### config.mk
export PLATFORM = ihp-sg13g2
export DESIGN_NAME = fetch_unit
export DESIGN_NICKNAME = d
export VERILOG_FILES = /design/src/rtl/mips_pkg.sv /design/src/rtl/fetch_skid_buf.sv /design/src/rtl/fetch_unit.sv
export SDC_FILE = /design/constraint.sdc
export NUM_CORES = 1
export LEC_CHECK = 0
export BUFFER_PORTS_ARGS = -buffer_cell sg13g2_buf_2
export CAP_MARGIN = 20
export CORE_ASPECT_RATIO = 0.7
export CORE_MARGIN = 35
export CORE_UTILIZATION = 51
export CTS_CLUSTER_SIZE = 7
export DETAILED_ROUTE_END_ITERATION = 8
export HOLD_SLACK_MARGIN = 0.08
export PLACE_DENSITY = 0.77
export SLEW_MARGIN = 30
export SYNTH_ARGS = -nofsm -noshare
export SYNTH_HDL_FRONTEND = slang
export SYNTH_SLANG_ARGS = --single-unit
### constraint.sdc
create_clock -name clk -period 1.2 [get_ports clk]
set_input_delay 0.24 -clock clk [delete_from_list [all_inputs] [get_ports clk]]
set_output_delay 0.24 -clock clk [all_outputs]
set_load 0.01 [all_outputs]
### src/rtl/mips_pkg.sv
// mips_pkg
// Shared definitions for the instruction-fetch slice of the pipeline.
//   RESET_PC_DEFAULT : first fetch address after reset unless overridden
//   NOP_WORD         : instruction word held in IF/ID while it is empty
//   fetch_state_e    : RUN (normal fetching) / DROP (waiting to discard a
//                      word whose request was issued before a redirect)
//   word_align()     : clears the two byte-offset bits of an address
package mips_pkg;

    localparam logic [31:0] RESET_PC_DEFAULT = 32'h0000_0000;
    localparam logic [31:0] NOP_WORD         = 32'h0000_0000;

    typedef enum logic {
        RUN  = 1'b0,
        DROP = 1'b1
    } fetch_state_e;

    function automatic logic [31:0] word_align(input logic [31:0] addr);
        return addr & 32'hFFFF_FFFC;
    endfunction

endpackage

### src/rtl/fetch_skid_buf.sv
// fetch_skid_buf
// One-entry holding register for a fetched word that arrived while the
// decode stage was stalled.
//   clk, rst_n       : clock, asynchronous active-low reset
//   push             : store push_ins/push_pc (only issued while empty)
//   pop              : entry consumed by IF/ID
//   flush            : discard the entry (redirect); wins over push/pop
//   push_ins/push_pc : word and its address to store
//   full             : entry holds a word
//   ins/pc           : stored word and its address
module fetch_skid_buf
    import mips_pkg::*;
(
    input  logic        clk,
    input  logic        rst_n,
    input  logic        push,
    input  logic        pop,
    input  logic        flush,
    input  logic [31:0] push_ins,
    input  logic [31:0] push_pc,
    output logic        full,
    output logic [31:0] ins,
    output logic [31:0] pc
);

    logic        full_q, full_d;
    logic [31:0] ins_q, ins_d;
    logic [31:0] pc_q, pc_d;

    always_comb begin
        full_d = full_q;
        ins_d  = ins_q;
        pc_d   = pc_q;
        if (flush) begin
            full_d = 1'b0;
        end else if (push) begin
            full_d = 1'b1;
            ins_d  = push_ins;
            pc_d   = push_pc;
        end else if (pop) begin
            full_d = 1'b0;
        end
    end

    always_ff @(posedge clk or negedge rst_n) begin
        if (!rst_n) begin
            full_q <= 1'b0;
            ins_q  <= NOP_WORD;
            pc_q   <= 32'h0000_0000;
        end else begin
            full_q <= full_d;
            ins_q  <= ins_d;
            pc_q   <= pc_d;
        end
    end

    assign full = full_q;
    assign ins  = ins_q;
    assign pc   = pc_q;

endmodule

### src/rtl/fetch_unit.sv
// fetch_unit
// Instruction-fetch stage: issues word reads to instruction memory, fills
// the IF/ID register, absorbs one word in a skid buffer during decode
// stalls and redirects on taken branches resolved in ID.
//   clk, rst_n           : clock, asynchronous active-low reset
//   imem_req/imem_addr   : registered read request and word address
//   imem_ready/imem_rdata: read completion and returned word
//   stall                : hold IF/ID (hazard in decode)
//   branch/b_addr        : taken-branch redirect and target
//   if_id_ins/if_id_pc   : IF/ID instruction and its address
//   if_id_valid          : IF/ID holds a live instruction
// Build option: define BRANCH_DELAY_SLOT_EN to deliver the sequential
// word after an accepted branch as a delay slot instead of discarding it.
module fetch_unit
    import mips_pkg::*;
#(
    parameter logic [31:0] RESET_PC = RESET_PC_DEFAULT
) (
    input  logic        clk,
    input  logic        rst_n,
    output logic        imem_req,
    output logic [31:0] imem_addr,
    input  logic        imem_ready,
    input  logic [31:0] imem_rdata,
    input  logic        stall,
    input  logic        branch,
    input  logic [31:0] b_addr,
    output logic [31:0] if_id_ins,
    output logic [31:0] if_id_pc,
    output logic        if_id_valid
);

    fetch_state_e state_q, state_d;
    logic [31:0]  pc_q, pc_d;
    logic [31:0]  target_q, target_d;
    logic         req_q, req_d;
    logic [31:0]  if_id_ins_q, if_id_ins_d;
    logic [31:0]  if_id_pc_q, if_id_pc_d;
    logic         if_id_valid_q, if_id_valid_d;

    logic         fire;
    logic         br_acc;
    logic [31:0]  b_target;
    logic         buf_push, buf_pop, buf_flush, buf_full, buf_full_next;
    logic [31:0]  buf_ins, buf_pc;

    fetch_skid_buf u_skid (
        .clk      (clk),
        .rst_n    (rst_n),
        .push     (buf_push),
        .pop      (buf_pop),
        .flush    (buf_flush),
        .push_ins (imem_rdata),
        .push_pc  (pc_q),
        .full     (buf_full),
        .ins      (buf_ins),
        .pc       (buf_pc)
    );

    assign fire     = req_q & imem_ready;
    // A redirect only counts when the branch is live in ID and not stalled.
    assign br_acc   = branch & if_id_valid_q & ~stall;
    assign b_target = word_align(b_addr);

    always_comb begin
        state_d       = state_q;
        pc_d          = pc_q;
        target_d      = target_q;
        if_id_ins_d   = if_id_ins_q;
        if_id_pc_d    = if_id_pc_q;
        if_id_valid_d = if_id_valid_q;
        buf_push      = 1'b0;
        buf_pop       = 1'b0;
        buf_flush     = 1'b0;

        unique case (state_q)
            RUN: begin
                if (br_acc) begin
                    buf_flush     = 1'b1;
                    if_id_valid_d = 1'b0;
`ifdef BRANCH_DELAY_SLOT_EN
                    // The sequential word already in hand is the delay slot.
                    if (buf_full) begin
                        if_id_ins_d   = buf_ins;
                        if_id_pc_d    = buf_pc;
                        if_id_valid_d = 1'b1;
                    end else if (fire) begin
                        if_id_ins_d   = imem_rdata;
                        if_id_pc_d    = pc_q;
                        if_id_valid_d = 1'b1;
                    end
`endif
                    // An unanswered request must keep its address until the
                    // memory answers, so the redirect waits in DROP.
                    if (req_q && !imem_ready) begin
                        state_d  = DROP;
                        target_d = b_target;
                    end else begin
                        pc_d = b_target;
                    end
                end else if (buf_full) begin
                    if (!stall) begin
                        if_id_ins_d   = buf_ins;
                        if_id_pc_d    = buf_pc;
                        if_id_valid_d = 1'b1;
                        buf_pop       = 1'b1;
                    end
                end else if (fire) begin
                    pc_d = pc_q + 32'd4;
                    if (stall) begin
                        buf_push = 1'b1;
                    end else begin
                        if_id_ins_d   = imem_rdata;
                        if_id_pc_d    = pc_q;
                        if_id_valid_d = 1'b1;
                    end
                end else if (!stall) begin
                    if_id_valid_d = 1'b0;
                end
            end
            DROP: begin
                if (!stall) begin
                    if_id_valid_d = 1'b0;
                end
                if (br_acc) begin
                    target_d = b_target;
                end
                if (fire) begin
                    state_d = RUN;
                    pc_d    = br_acc ? b_target : target_q;
`ifdef BRANCH_DELAY_SLOT_EN
                    if (!br_acc) begin
                        if (stall) begin
                            buf_push = 1'b1;
                        end else begin
                            if_id_ins_d   = imem_rdata;
                            if_id_pc_d    = pc_q;
                            if_id_valid_d = 1'b1;
                        end
                    end
`endif
                end
            end
            default: begin
                state_d = RUN;
            end
        endcase
    end

    // Request is dropped only while the skid buffer holds a word.
    assign buf_full_next = buf_push | (buf_full & ~buf_pop & ~buf_flush);
    assign req_d         = ~buf_full_next;

    always_ff @(posedge clk or negedge rst_n) begin
        if (!rst_n) begin
            state_q       <= RUN;
            pc_q          <= RESET_PC;
            target_q      <= RESET_PC;
            req_q         <= 1'b0;
            if_id_ins_q   <= NOP_WORD;
            if_id_pc_q    <= 32'h0000_0000;
            if_id_valid_q <= 1'b0;
        end else begin
            state_q       <= state_d;
            pc_q          <= pc_d;
            target_q      <= target_d;
            req_q         <= req_d;
            if_id_ins_q   <= if_id_ins_d;
            if_id_pc_q    <= if_id_pc_d;
            if_id_valid_q <= if_id_valid_d;
        end
    end

    assign imem_req    = req_q;
    assign imem_addr   = pc_q;
    assign if_id_ins   = if_id_ins_q;
    assign if_id_pc    = if_id_pc_q;
    assign if_id_valid = if_id_valid_q;

endmodule

# Word level (Yosys, flattened, before mapping)

Cells that the tools add are included.

Reductions and logical operators: 8
Bitwise gates (word level): 12
Mux-type cells: 42
Equality and inequality tests: 8
Add/subtract/negate cells: 1

Operator list:

| operator                                       | count |
|---|---|
| 2-to-1 mux 32 bit                              | 16 |
| case mux 32 bit (2 select lines)               | 2 |
| adder 32 x 3 -> 32 bit (second input constant) | 1 |
| 2-to-1 mux 1 bit                               | 22 |
| != test 3 bit (second input constant)          | 3 |
| != test 2 bit (second input constant)          | 4 |
| inverter 1 bit                                 | 6 |
| AND 1 bit                                      | 5 |
| AND reduction 5 bit                            | 1 |
| case mux 1 bit (2 select lines)                | 2 |
| AND reduction 2 bit                            | 2 |
| AND reduction 4 bit                            | 1 |
| nonzero test 3 bit                             | 1 |
| != test 2 x 1 -> 1 bit (second input constant) | 1 |
| nonzero test 2 bit                             | 1 |
| logical AND 1 bit                              | 1 |
| logical NOT 1 bit                              | 1 |
| bitwise OR 1 bit                               | 1 |

Input port bits: 69
Logic and storage cells: 81
Register bits: 196

# Logic depth before layout (Yosys ltp)

Gate-level depths: netlist of the first run.

Depth in word-level cells: 9
Gate-level depth with buffers: 8
Gate-level depth less buffers: 5

# Modules after synthesis

From an unflattened synthesis of the first run, not the netlist that was laid out.

Cell total of the unflattened synthesis: 909
Area, all modules: 17216.5 um2

By module, submodules not included:

| module         | area an instance (um2) | instances | cells each |
|---|---|---|---|
| fetch_unit     | 12539.0                | 1         | 769 |
| fetch_skid_buf | 4677.5                 | 1         | 140 |

# Worst setup path after synthesis of the first run

OpenSTA, ideal clock, no wires.

Path kind: register -> register
From: register pc_q[3], in the netlist imem_addr[3]
To: register pc_q[24], in the netlist imem_addr[24]
Path buffers: 3
Library setup time: 0.119 ns
Cell stages (with the launch flop): 9
Required time: 1.081 ns
Slack: -0.060 ns
Arrival time: 1.141 ns
Period minus slack after synthesis: 1.260 ns
Cells stage by stage: dfrbpq_1 -> buf_8 -> and4_1 -> buf_8 -> nand4_1 -> buf_4 -> nor4_2 -> o21ai_1 -> a21o_1

Longest elaborated chain between the ends: 5

RTL lines:

| element                          | RTL line          | RTL |
|---|---|---|
| start: declaration               | fetch_unit.sv:34  | `logic [31:0] pc_q, pc_d;` |
| start signal: assignment         | fetch_unit.sv:165 | `pc_q <= pc_d;` |
| adder 32 x 3 -> 32 bit           | fetch_unit.sv:109 | `pc_d = pc_q + 32'd4;` |
| 2-to-1 mux 32 bit                | fetch_unit.sv:108 | `end else if (fire) begin` |
| 2-to-1 mux 32 bit                | fetch_unit.sv:101 | `end else if (buf_full) begin` |
| 2-to-1 mux 32 bit                | fetch_unit.sv:78  | `if (br_acc) begin` |
| case mux 32 bit (2 select lines) | fetch_unit.sv:76  | `unique case (state_q)` |

Every way passes these cells. The select of a mux whose other input is x is not followed.
A chain may end at the register's enable or synchronous reset.

# Final worst setup path of the first run

From: register pc_q[4], in the netlist imem_addr[4]
To: register pc_q[18], in the netlist imem_addr[18]

Same word-level chain as after synthesis.

==> results of run 1 <==
[cells in the final DEF (no fill, tap or decap), types with 3 or more instances in the layout]
master         synthesis  layout
nand2_1               27      26
nand3_1               13      13
buf_16                 0      24
a22oi_1                4       4
o21ai_1               74      74
a221oi_1              15      15
nand2b_1               5       5
dfrbpq_1             196     190
buf_2                 33     221
buf_4                  4      14
dlygate4sd3_1          0      63
a21o_1                 7       7
buf_8                  4      71
mux2_1                83      83
nor3_1                11       6
nor3_2                 0       5
nor2b_1               57      57
and2_1                 4       3
or4_1                  4       4
and3_1                22      21
a21oi_2                0       4
nor4_2                 4       7
dfrbpq_2               0       6
and4_1                 7       5
buf_1                 48     128
nor4_1                 8       5
nor2_1               106     106
a21oi_1              160     156
nand4_1               18      18
inv_1                 18      22
[kinds of logic (layout without fill, tap and decap cells)]
group	after synthesis	count (layout)
simple gates	292	292
mux	83	83
buf+inv	108	544
compound gates	260	260
flops	196	196
[per-layer routing]
metal | global-route usage [%] | routed length [um] | up-vias
Metal1 | - | - | 4320
Metal2 | 20.0 | 23000 | 3985
Metal3 | 13.5 | 18600 | 231
Metal4 | 0 | 1250 | 7
Metal5 | 0 | 15 | -
[through the flow]
step	cell area (um2)	setup WS, ns	util [%]	total power, mW
2_1_floorplan	17200	-0.00390	-	17.2
3_3_place_gp	20300	-0.108	62.9	20.3
3_5_place_dp	20300	-0.168	63.0	20.6
4_1_cts	23000	-0.0107	71.3	26.8
5_1_grt	23400	-0.177	72.5	28.3
6_report	23400	-0.0817	72.5	27.1
[timing repair]
item | CTS | global route
resized for setup | 9 | 49
setup endpoints to repair | 23 | 66
endpoints found under the hold margin | 65 | 0
hold buffers | 63 | 0
pin swaps | 8 | 43
setup buffers | 11 | 13
[sequential cells by signal (all words and copies together), names as in the netlist]
| signal | cells |
|---|---|
| imem_addr | 32 |
| if_id_valid | 1 |
| state_q | 1 |
| target_q | 32 |
| u_skid.ins | 32 |
| imem_req | 1 |
| u_skid.pc | 32 |
| if_id_pc | 32 |
| if_id_ins | 32 |
| u_skid.full | 1 |
[final timing paths]
kind	startpoint	end	slack [ns]	cells past startpoint
max	imem_addr[4]	imem_addr[18]	-0.08	7
max in group asynchronous	rst_n	u_skid.ins[16]	0.62	3
min	imem_ready	u_skid.full	0.16	5
min in group asynchronous	rst_n	u_skid.ins[14]	0.29	2
max reg2reg	imem_addr[4]	imem_addr[18]	-0.08	7
min reg2reg	target_q[1]	target_q[1]	0.28	1
[layout make-up]
class                      count  share of cell area, %
sequential                   196                   41.1
multi-input combinational    635                   28.8
timing repair buffer         471                   23.1
clock buffer                  50                   6.46
inverter                      19                  0.450
clock inverter                 4                 0.0930
[worst reg2reg max path, delay by kind of cell, from the launching register on]
kind	cells	stage delay (ns)
compound gates	3	0.28
buf+inv	2	0.24
flops	1	0.20
simple gates	2	0.43
[power by group through the flow]
| stage | combinational [mW] | clock [mW] | sequential [mW] |
|---|---|---|---|
| global placement | 6.48 | 0 | 13.9 |
| CTS | 6.90 | 5.99 | 13.9 |
| floorplan | 3.23 | 0 | 14.0 |
| global route | 7.88 | 6.27 | 14.2 |
| finish | 7.17 | 5.99 | 14.0 |
| detailed placement | 6.68 | 0 | 14.0 |
==> results.yml, run 1 <==
setup_path:
  cpMostUsedCell: "o21ai_1"
  path_buf_inv: 2
  crit_chain: "nand4_1 -> buf_2 -> buf_1 -> nor4_2 -> a21oi_2 -> o21ai_1 -> o21ai_1"
  crit_arrival_ns: 1.53
  worstSetupStartpointType: "flip-flop"
  critPathRequiredTime_ns: 1.45
  max_stage_delay_ns: 0.22
  path_delay_family: "simple AND/OR/NAND/NOR gates"
  cp-end-kind: "flip-flop"
  criticalPathCategory: "flip-flop to flip-flop"
  slowest_stage: "nand4_1"
  crit_fanout: 4
floorplan:
  die_w_um: 289
  start_util_pct: 53.1
  nWellTaps: 0
  dieArea_mm2: 0.0646
  rows: 39
  chipHeight_um: 223
  core_area_mm2: 0.0323
  ios: 167
global_routing:
  antenna_found_initial: 0
  overflow: 0
  grt_pass1_wl_mm: 62.9
  grt_use_total_pct: 8.22
  grt_pass1_vias: 8733
  grt_max_degree: 17
routing:
  vias: 8543
  ant_nets: 0
  viasPerCell: 6.21
  drc_errors: 0
  wl_per_cell_um: 31.2
  drt_iter0_markers: 413
  totalWireLength_mm: 42.8
  dr.pass1.iters: 4
sta:
  setup-violations-final: 26
  rsz0062_at_grt: "true"
  fin_crit_ns: 1.28
  slew_headroom_pct: 89.2
  fmax_mhz: 780
  drv_slew: 0
  fin_skew_ns: 0.00811
  worstMarginPinSlew_ns: 0.270
  fin_ws_ns: -0.0817
  timing.hold.ws_ns: 0.160
  hold_viol: 0
  fanout_violations: 1
  setup_tns_ns: -0.935
  finalCritPeriodShare_pct: 107
yosys:
  ys_seq_elements: 196
  ys_top_cells_by_count: "196 x dfrbpq_1, 160 x a21oi_1, 106 x nor2_1"
  synth_comb_area_leader: "simple AND/OR/NAND/NOR gates"
  syn_nets: 1008
  ys_seq_area_share_pct: 56.0
  synth_simple_gate_area_share_pct: 15.5
  syn-cell-area_mm2: 0.0171
  synth.area.mux_share_pct: 8.79
  synth-compound-area-share_pct: 14.4
  synth_top_area_share_pct: 56.0
  synth_warnings: 1
  netlist_top_cells_area: "dfrbpq_1 56%, mux2_1 8.8%, a21oi_1 8.5%"
  netlist_instances: 939
  synth_xor_area_share_pct: 0
  synth.most_common_cell: "dfrbpq_1"
  avgSynthCellArea_um2: 18.3
  synth_cell_types: 29
  synth_largest_area_cell: "dfrbpq_1"
  synth_flop_cell: "dfrbpq_1"
layout:
  area_growth_pct: 36.5
  finish.cell_count_without_fillers: 1375
  regArea_mm2: 0.00961
  drive_gt1_share_pct: 26.2
  antenna_cells: 0
  fillers: 1355
  fin_nets: 1441
  multiInputGateArea_mm2: 0.00674
placed_design:
  port_buffers: 164
  place_inst: 1238
  place_congestion: 0.539
  dp_hpwl_mm: 32.4
power_and_ir_drop:
  p_per_area_mw_per_mm2: 1160
  p_sw_share_pct: 25.1
  clockPowerShare_pct: 22.1
  comb_power_share_pct: 26.4
  leakagePower_nw: 771
  peakVddDrop_v: 0.0306
  internal_power_mw: 20.3
  p_sw_mw: 6.81
  pwr-share-seq_pct: 51.5
clock_network:
  cts_made_buffers: 49
  cts_root_buf: "buf_8"
  clock_sinks: 196
  clock_path_buffers: 3
  clkTransAtPathRegs_ns: 0.03
  htree_levels: 5
  cts_tree: "built"
  clock_latency_ns: 0.37
outcome:
  outcome: "finished with violations"
  violations: "fanout limit, setup timing"
run:
  maxCapViolations: 0
min_path:
  holdCritPathClass: "input port to flip-flop"
(Power assumes the default switching activity.)
==> run 2, diff against run 1 <==
--- a/config.mk
+++ b/config.mk
@@ -14,6 +14,8 @@
 export DETAILED_ROUTE_END_ITERATION = 8
 export HOLD_SLACK_MARGIN = 0.08
 export PLACE_DENSITY = 0.77
+export SKIP_CTS_REPAIR_TIMING = 1
+export SKIP_LAST_GASP = 1
 export SLEW_MARGIN = 30
 export SYNTH_ARGS = -nofsm -noshare
 export SYNTH_HDL_FRONTEND = slang
==> results.yml, run 2 (same netlist as run 1, synthesis figures left out) <==
floorplan:
  nWellTaps: 0
  start_util_pct: 53.1
  core_area_mm2: 0.0323
  rows: 39
  die_w_um: 289
  ios: 167
  chipHeight_um: 223
  dieArea_mm2: 0.0646
routing:
  ant_nets: 0
  viasPerCell: 6.21
  drt_iter0_markers: 392
  drc_errors: 0
  wl_per_cell_um: 30.8
  dr.pass1.iters: 4
  totalWireLength_mm: 42.4
  vias: 8551
power_and_ir_drop:
  leakagePower_nw: 768
  p_sw_share_pct: 25.1
  p_per_area_mw_per_mm2: 1160
  pwr-share-seq_pct: 51.5
  clockPowerShare_pct: 22.1
  p_sw_mw: 6.79
  comb_power_share_pct: 26.4
  peakVddDrop_v: 0.0292
  internal_power_mw: 20.3
clock_network:
  clock_path_buffers: 3
  clkTransAtPathRegs_ns: 0.03
  cts_root_buf: "buf_8"
  cts_tree: "built"
  htree_levels: 5
  clock_latency_ns: 0.37
  clock_sinks: 196
  cts_made_buffers: 49
global_routing:
  grt_max_degree: 17
  grt_pass1_vias: 8416
  grt_pass1_wl_mm: 60.7
  antenna_found_initial: 0
  overflow: 0
  grt_use_total_pct: 7.96
setup_path:
  slowest_stage: "nor3_1"
  crit_arrival_ns: 1.50
  crit_fanout: 6
  crit_chain: "nand4_1 -> buf_4 -> nor3_1 -> nand4_1 -> a21oi_1 -> o21ai_1"
  max_stage_delay_ns: 0.25
  r2r_cells: 6
  criticalPathCategory: "flip-flop to flip-flop"
  worst_r2r_startpoint: "imem_addr[22]"
  worstSetupStartpointType: "flip-flop"
  reg2reg_to: "imem_addr[30]"
  path_buf_inv: 1
  cpMostUsedCell: "nand4_1"
  path_depth: 6
  cp-end-kind: "flip-flop"
  critPathRequiredTime_ns: 1.45
  rrSetupSlack_ns: -0.05
  cp-endpoint: "imem_addr[30]"
  path_delay_family: "simple AND/OR/NAND/NOR gates"
  critPathLaunch: "imem_addr[22]"
layout:
  fillers: 1365
  fin_nets: 1444
  most-common-layout-cells: "224 x buf_2, 188 x dfrbpq_1, 155 x a21oi_1"
  antenna_cells: 0
  area_growth_pct: 36.5
  final_common_cell: "buf_2"
  fin_util_pct: 72.5
  drive_gt1_share_pct: 26.3
sta:
  setup-violations-final: 20
  timing.hold.ws_ns: 0.160
  drv_slew: 0
  fin_ws_ns: -0.0534
  fin_skew_ns: 0.00728
  fanout_violations: 1
  setup_tns_ns: -0.485
  fmax_mhz: 798
  slew_headroom_pct: 88.9
  rsz0062_at_grt: "true"
  worstMarginPinSlew_ns: 0.278
  finalCritPeriodShare_pct: 104
  hold_viol: 0
  fin_crit_ns: 1.25
outcome:
  outcome: "finished with violations"
  violations: "fanout limit, setup timing"
placed_design:
  place_congestion: 0.539
  port_buffers: 164
  dp_hpwl_mm: 32.4
min_path:
  holdCritPathClass: "input port to flip-flop"
run:
  maxCapViolations: 0
==> run 2: cell count changes in the layout (fill, tap and decap cells not counted) <==
cell,before,now
nor2_1,106,105
nor3_2,5,4
a21oi_1,156,155
buf_2,221,224
dfrbpq_2,6,8
dfrbpq_1,190,188
a21oi_2,4,5
nor2_2,2,3
buf_1,128,131
buf_8,71,70
buf_4,14,12
nor3_1,6,7
==> run 2: how the worst min path moves through the flow <==
| stage | from | cells after the start | endpoint | slack, ns |
|---|---|---|---|---|
| 6_report | imem_ready | 5 | u_skid.full | 0.16 |
| 5_1_grt | imem_ready | 5 | u_skid.full | 0.16 |
| 4_1_cts | imem_ready | 2 | state_q | 0.02 |
| 3_5_place_dp | target_q[1] | 1 | target_q[1] | 0.27 |
| 3_3_place_gp | target_q[1] | 1 | target_q[1] | 0.27 |
| 2_1_floorplan | target_q[0] | 1 | target_q[0] | 0.26 |
==> run 2: layer usage <==
metal	up-vias	wire length [um]	global-route usage [%]
Metal1	4329	-	-
Metal2	3983	22600	19.1
Metal3	233	18600	13.3
Metal4	6	1230	0
Metal5	-	58	0
==> run 2: metrics by stage <==
step	cell area (um2)	std cells	power (mW)	worst slack, ns
after global routing	23400	1378	28.3	-0.133
after detailed placement	20300	1238	20.6	-0.168
after global placement	20300	1236	20.3	-0.108
after floorplan	17200	939	17.2	-0.00390
final	23400	1378	27.1	-0.0534
after CTS	21900	1292	26.7	-0.0976
==> run 2: worst reg2reg max path, stage delays in order, from the launching register on <==
cell and delay, ns:
dfrbpq_1 0.20, nand4_1 0.18, buf_4 0.15, nor3_1 0.25, nand4_1 0.18, a21oi_1 0.11, o21ai_1 0.07
==> run 2: final cells by class <==
| cell class | instances | area [um2] | area share, % |
|---|---|---|---|
| repair buffers | 474 | 5410 | 23.1 |
| clock buffers | 50 | 1510 | 6.46 |
| flip-flops and latches | 196 | 9620 | 41.1 |
| multi-input cells | 635 | 6740 | 28.8 |
| clock inverters | 4 | 21.8 | 0.0930 |
| inverters | 19 | 105 | 0.450 |
==> run 2: power by group through the flow <==
stage	sequential (mW)	combinational, mW	clock (mW)
final	13.9	7.15	5.98
after global placement	13.9	6.48	0
after detailed placement	14.0	6.68	0
after global routing	14.2	7.85	6.27
after CTS	13.9	6.75	5.99
after floorplan	14.0	3.23	0
==> run 3, diff against run 2 <==
--- a/config.mk
+++ b/config.mk
@@ -7,13 +7,15 @@
 export LEC_CHECK = 0
 export BUFFER_PORTS_ARGS = -buffer_cell sg13g2_buf_2
 export CAP_MARGIN = 20
+export CELL_PAD_IN_SITES_DETAIL_PLACEMENT = 0
+export CELL_PAD_IN_SITES_GLOBAL_PLACEMENT = 1
 export CORE_ASPECT_RATIO = 0.7
 export CORE_MARGIN = 35
-export CORE_UTILIZATION = 51
+export CORE_UTILIZATION = 41
 export CTS_CLUSTER_SIZE = 7
 export DETAILED_ROUTE_END_ITERATION = 8
 export HOLD_SLACK_MARGIN = 0.08
-export PLACE_DENSITY = 0.77
+export PLACE_DENSITY = 0.76
 export SKIP_CTS_REPAIR_TIMING = 1
 export SKIP_LAST_GASP = 1
 export SLEW_MARGIN = 30
==> results.yml, run 3 (same netlist as run 1, synthesis figures left out) <==
setup_path:
  crit_arrival_ns: 1.53
  crit_fanout: 7
  critPathRequiredTime_ns: 1.45
  worstSetupStartpointType: "flip-flop"
  cp-end-kind: "flip-flop"
  criticalPathCategory: "flip-flop to flip-flop"
clock_network:
  cts_root_buf: "buf_8"
  clock_sinks: 196
  cts_made_buffers: 49
  cts_tree: "built"
  clkTransAtPathRegs_ns: 0.03
  htree_levels: 5
  clock_latency_ns: 0.38
  clock_path_buffers: 3
routing:
  viasPerCell: 6.00
  drt_iter0_markers: 372
  totalWireLength_mm: 42.2
  routed-wl-metal3_mm: 19.3
  ant_nets: 0
  wl_metal2_mm: 22.1
  wl_per_cell_um: 30.7
  wl_metal4_um: 715
  drc_errors: 0
  dr.pass1.iters: 4
  vias: 8246
  top_layer: "Metal4"
global_routing:
  grt_pass1_wl_mm: 61.5
  antenna_found_initial: 0
  overflow: 0
  grt_max_degree: 17
  grt_pass1_vias: 8375
  grt_use_total_pct: 7.06
min_path:
  holdCritPathClass: "input port to asynchronous set/reset pin"
sta:
  worstMarginPinSlew_ns: 0.260
  rsz0062_at_grt: "true"
  fmax_mhz: 784
  finalCritPeriodShare_pct: 106
  fanout_violations: 1
  setup-violations-final: 20
  drv_slew: 0
  hold_viol: 0
  fin_skew_ns: 0.0131
  fin_crit_ns: 1.28
  timing.hold.ws_ns: 0.133
  fin_ws_ns: -0.0757
  slew_headroom_pct: 89.6
placed_design:
  place_inst: 1241
  dp_hpwl_mm: 32.7
  place_congestion: 0.532
  port_buffers: 164
layout:
  area_growth_pct: 36.7
  most-common-layout-cells: "213 x buf_2, 186 x dfrbpq_1, 157 x a21oi_1"
  multiInputGateArea_mm2: 0.00672
  drive_gt1_share_pct: 26.6
  final_common_cell: "buf_2"
  finish.cell_count_without_fillers: 1374
  fin_nets: 1441
  antenna_cells: 0
  fillers: 2100
  regArea_mm2: 0.00962
power_and_ir_drop:
  p_sw_share_pct: 24.7
  p_per_area_mw_per_mm2: 1150
  leakagePower_nw: 1280
  comb_power_share_pct: 26.1
  peakVddDrop_v: 0.0369
  clockPowerShare_pct: 22.2
  internal_power_mw: 20.3
  total_power_mw: 27.0
  p_sw_mw: 6.65
  pwr-share-seq_pct: 51.7
outcome:
  violations: "fanout limit, setup timing"
  outcome: "finished with violations"
run:
  maxCapViolations: 0
floorplan:
  start_util_pct: 42.2
  ios: 167
  chipHeight_um: 241
  core_area_mm2: 0.0406
  die_w_um: 314
  rows: 44
  dieArea_mm2: 0.0758
  nWellTaps: 0
run 3: final cells by class:
cell class,instances,share of cell area [%]
repair buffers,471,23.3
flip-flops and latches,196,41.1
inverters,19,0.465
clock inverters,4,0.0929
clock buffers,49,6.42
multi-input cells,635,28.7
run 3: power groups by stage:
stage	clock, mW	sequential [mW]	combinational [mW]
2_1_floorplan	0	14.0	3.23
3_3_place_gp	0	13.9	6.62
3_5_place_dp	0	14.0	6.72
4_1_cts	6.08	13.9	6.77
5_1_grt	6.36	14.2	7.84
6_report	5.99	13.9	7.03
run 3: path summary, 6_finish.rpt:
path | start | endpoint | slack (ns) | cells past startpoint
min in group clk | stall | if_id_valid | 0.17 | 3
worst min-delay path | rst_n | u_skid.ins[16] | 0.13 | 1
worst min register to register | target_q[0] | target_q[0] | 0.27 | 1
worst max-delay path | imem_addr[5] | imem_addr[21] | -0.08 | 8
max in group asynchronous | rst_n | u_skid.ins[24] | 0.66 | 4
worst max register to register | imem_addr[5] | imem_addr[21] | -0.08 | 8
run 3: routing by layer:
layer	vias up	global-route usage [%]
Metal5	-	0
Metal4	0	0
Metal3	133	12.0
Metal2	3788	16.7
Metal1	4325	-
run 3: worst max-delay path: stages (launching register included):
cell and delay [ns]:
dfrbpq_2 0.20, and4_1 0.20, nand4_1 0.17, buf_4 0.14, buf_8 0.09, buf_1 0.07, nor3_2 0.09, a221oi_1 0.10
o21ai_1 0.09
run 3: through the flow:
step	cell area [um2]	TNS, ns	worst slack [ns]	utilization (%)
floorplan	17200	-0.00390	-0.00390	-
global placement	20400	-3.51	-0.144	50.2
CTS	21900	-1.04	-0.159	54.0
finish	23400	-0.565	-0.0757	57.7
detailed placement	20400	-7.23	-0.302	50.2
global route	23400	-1.82	-0.122	57.7
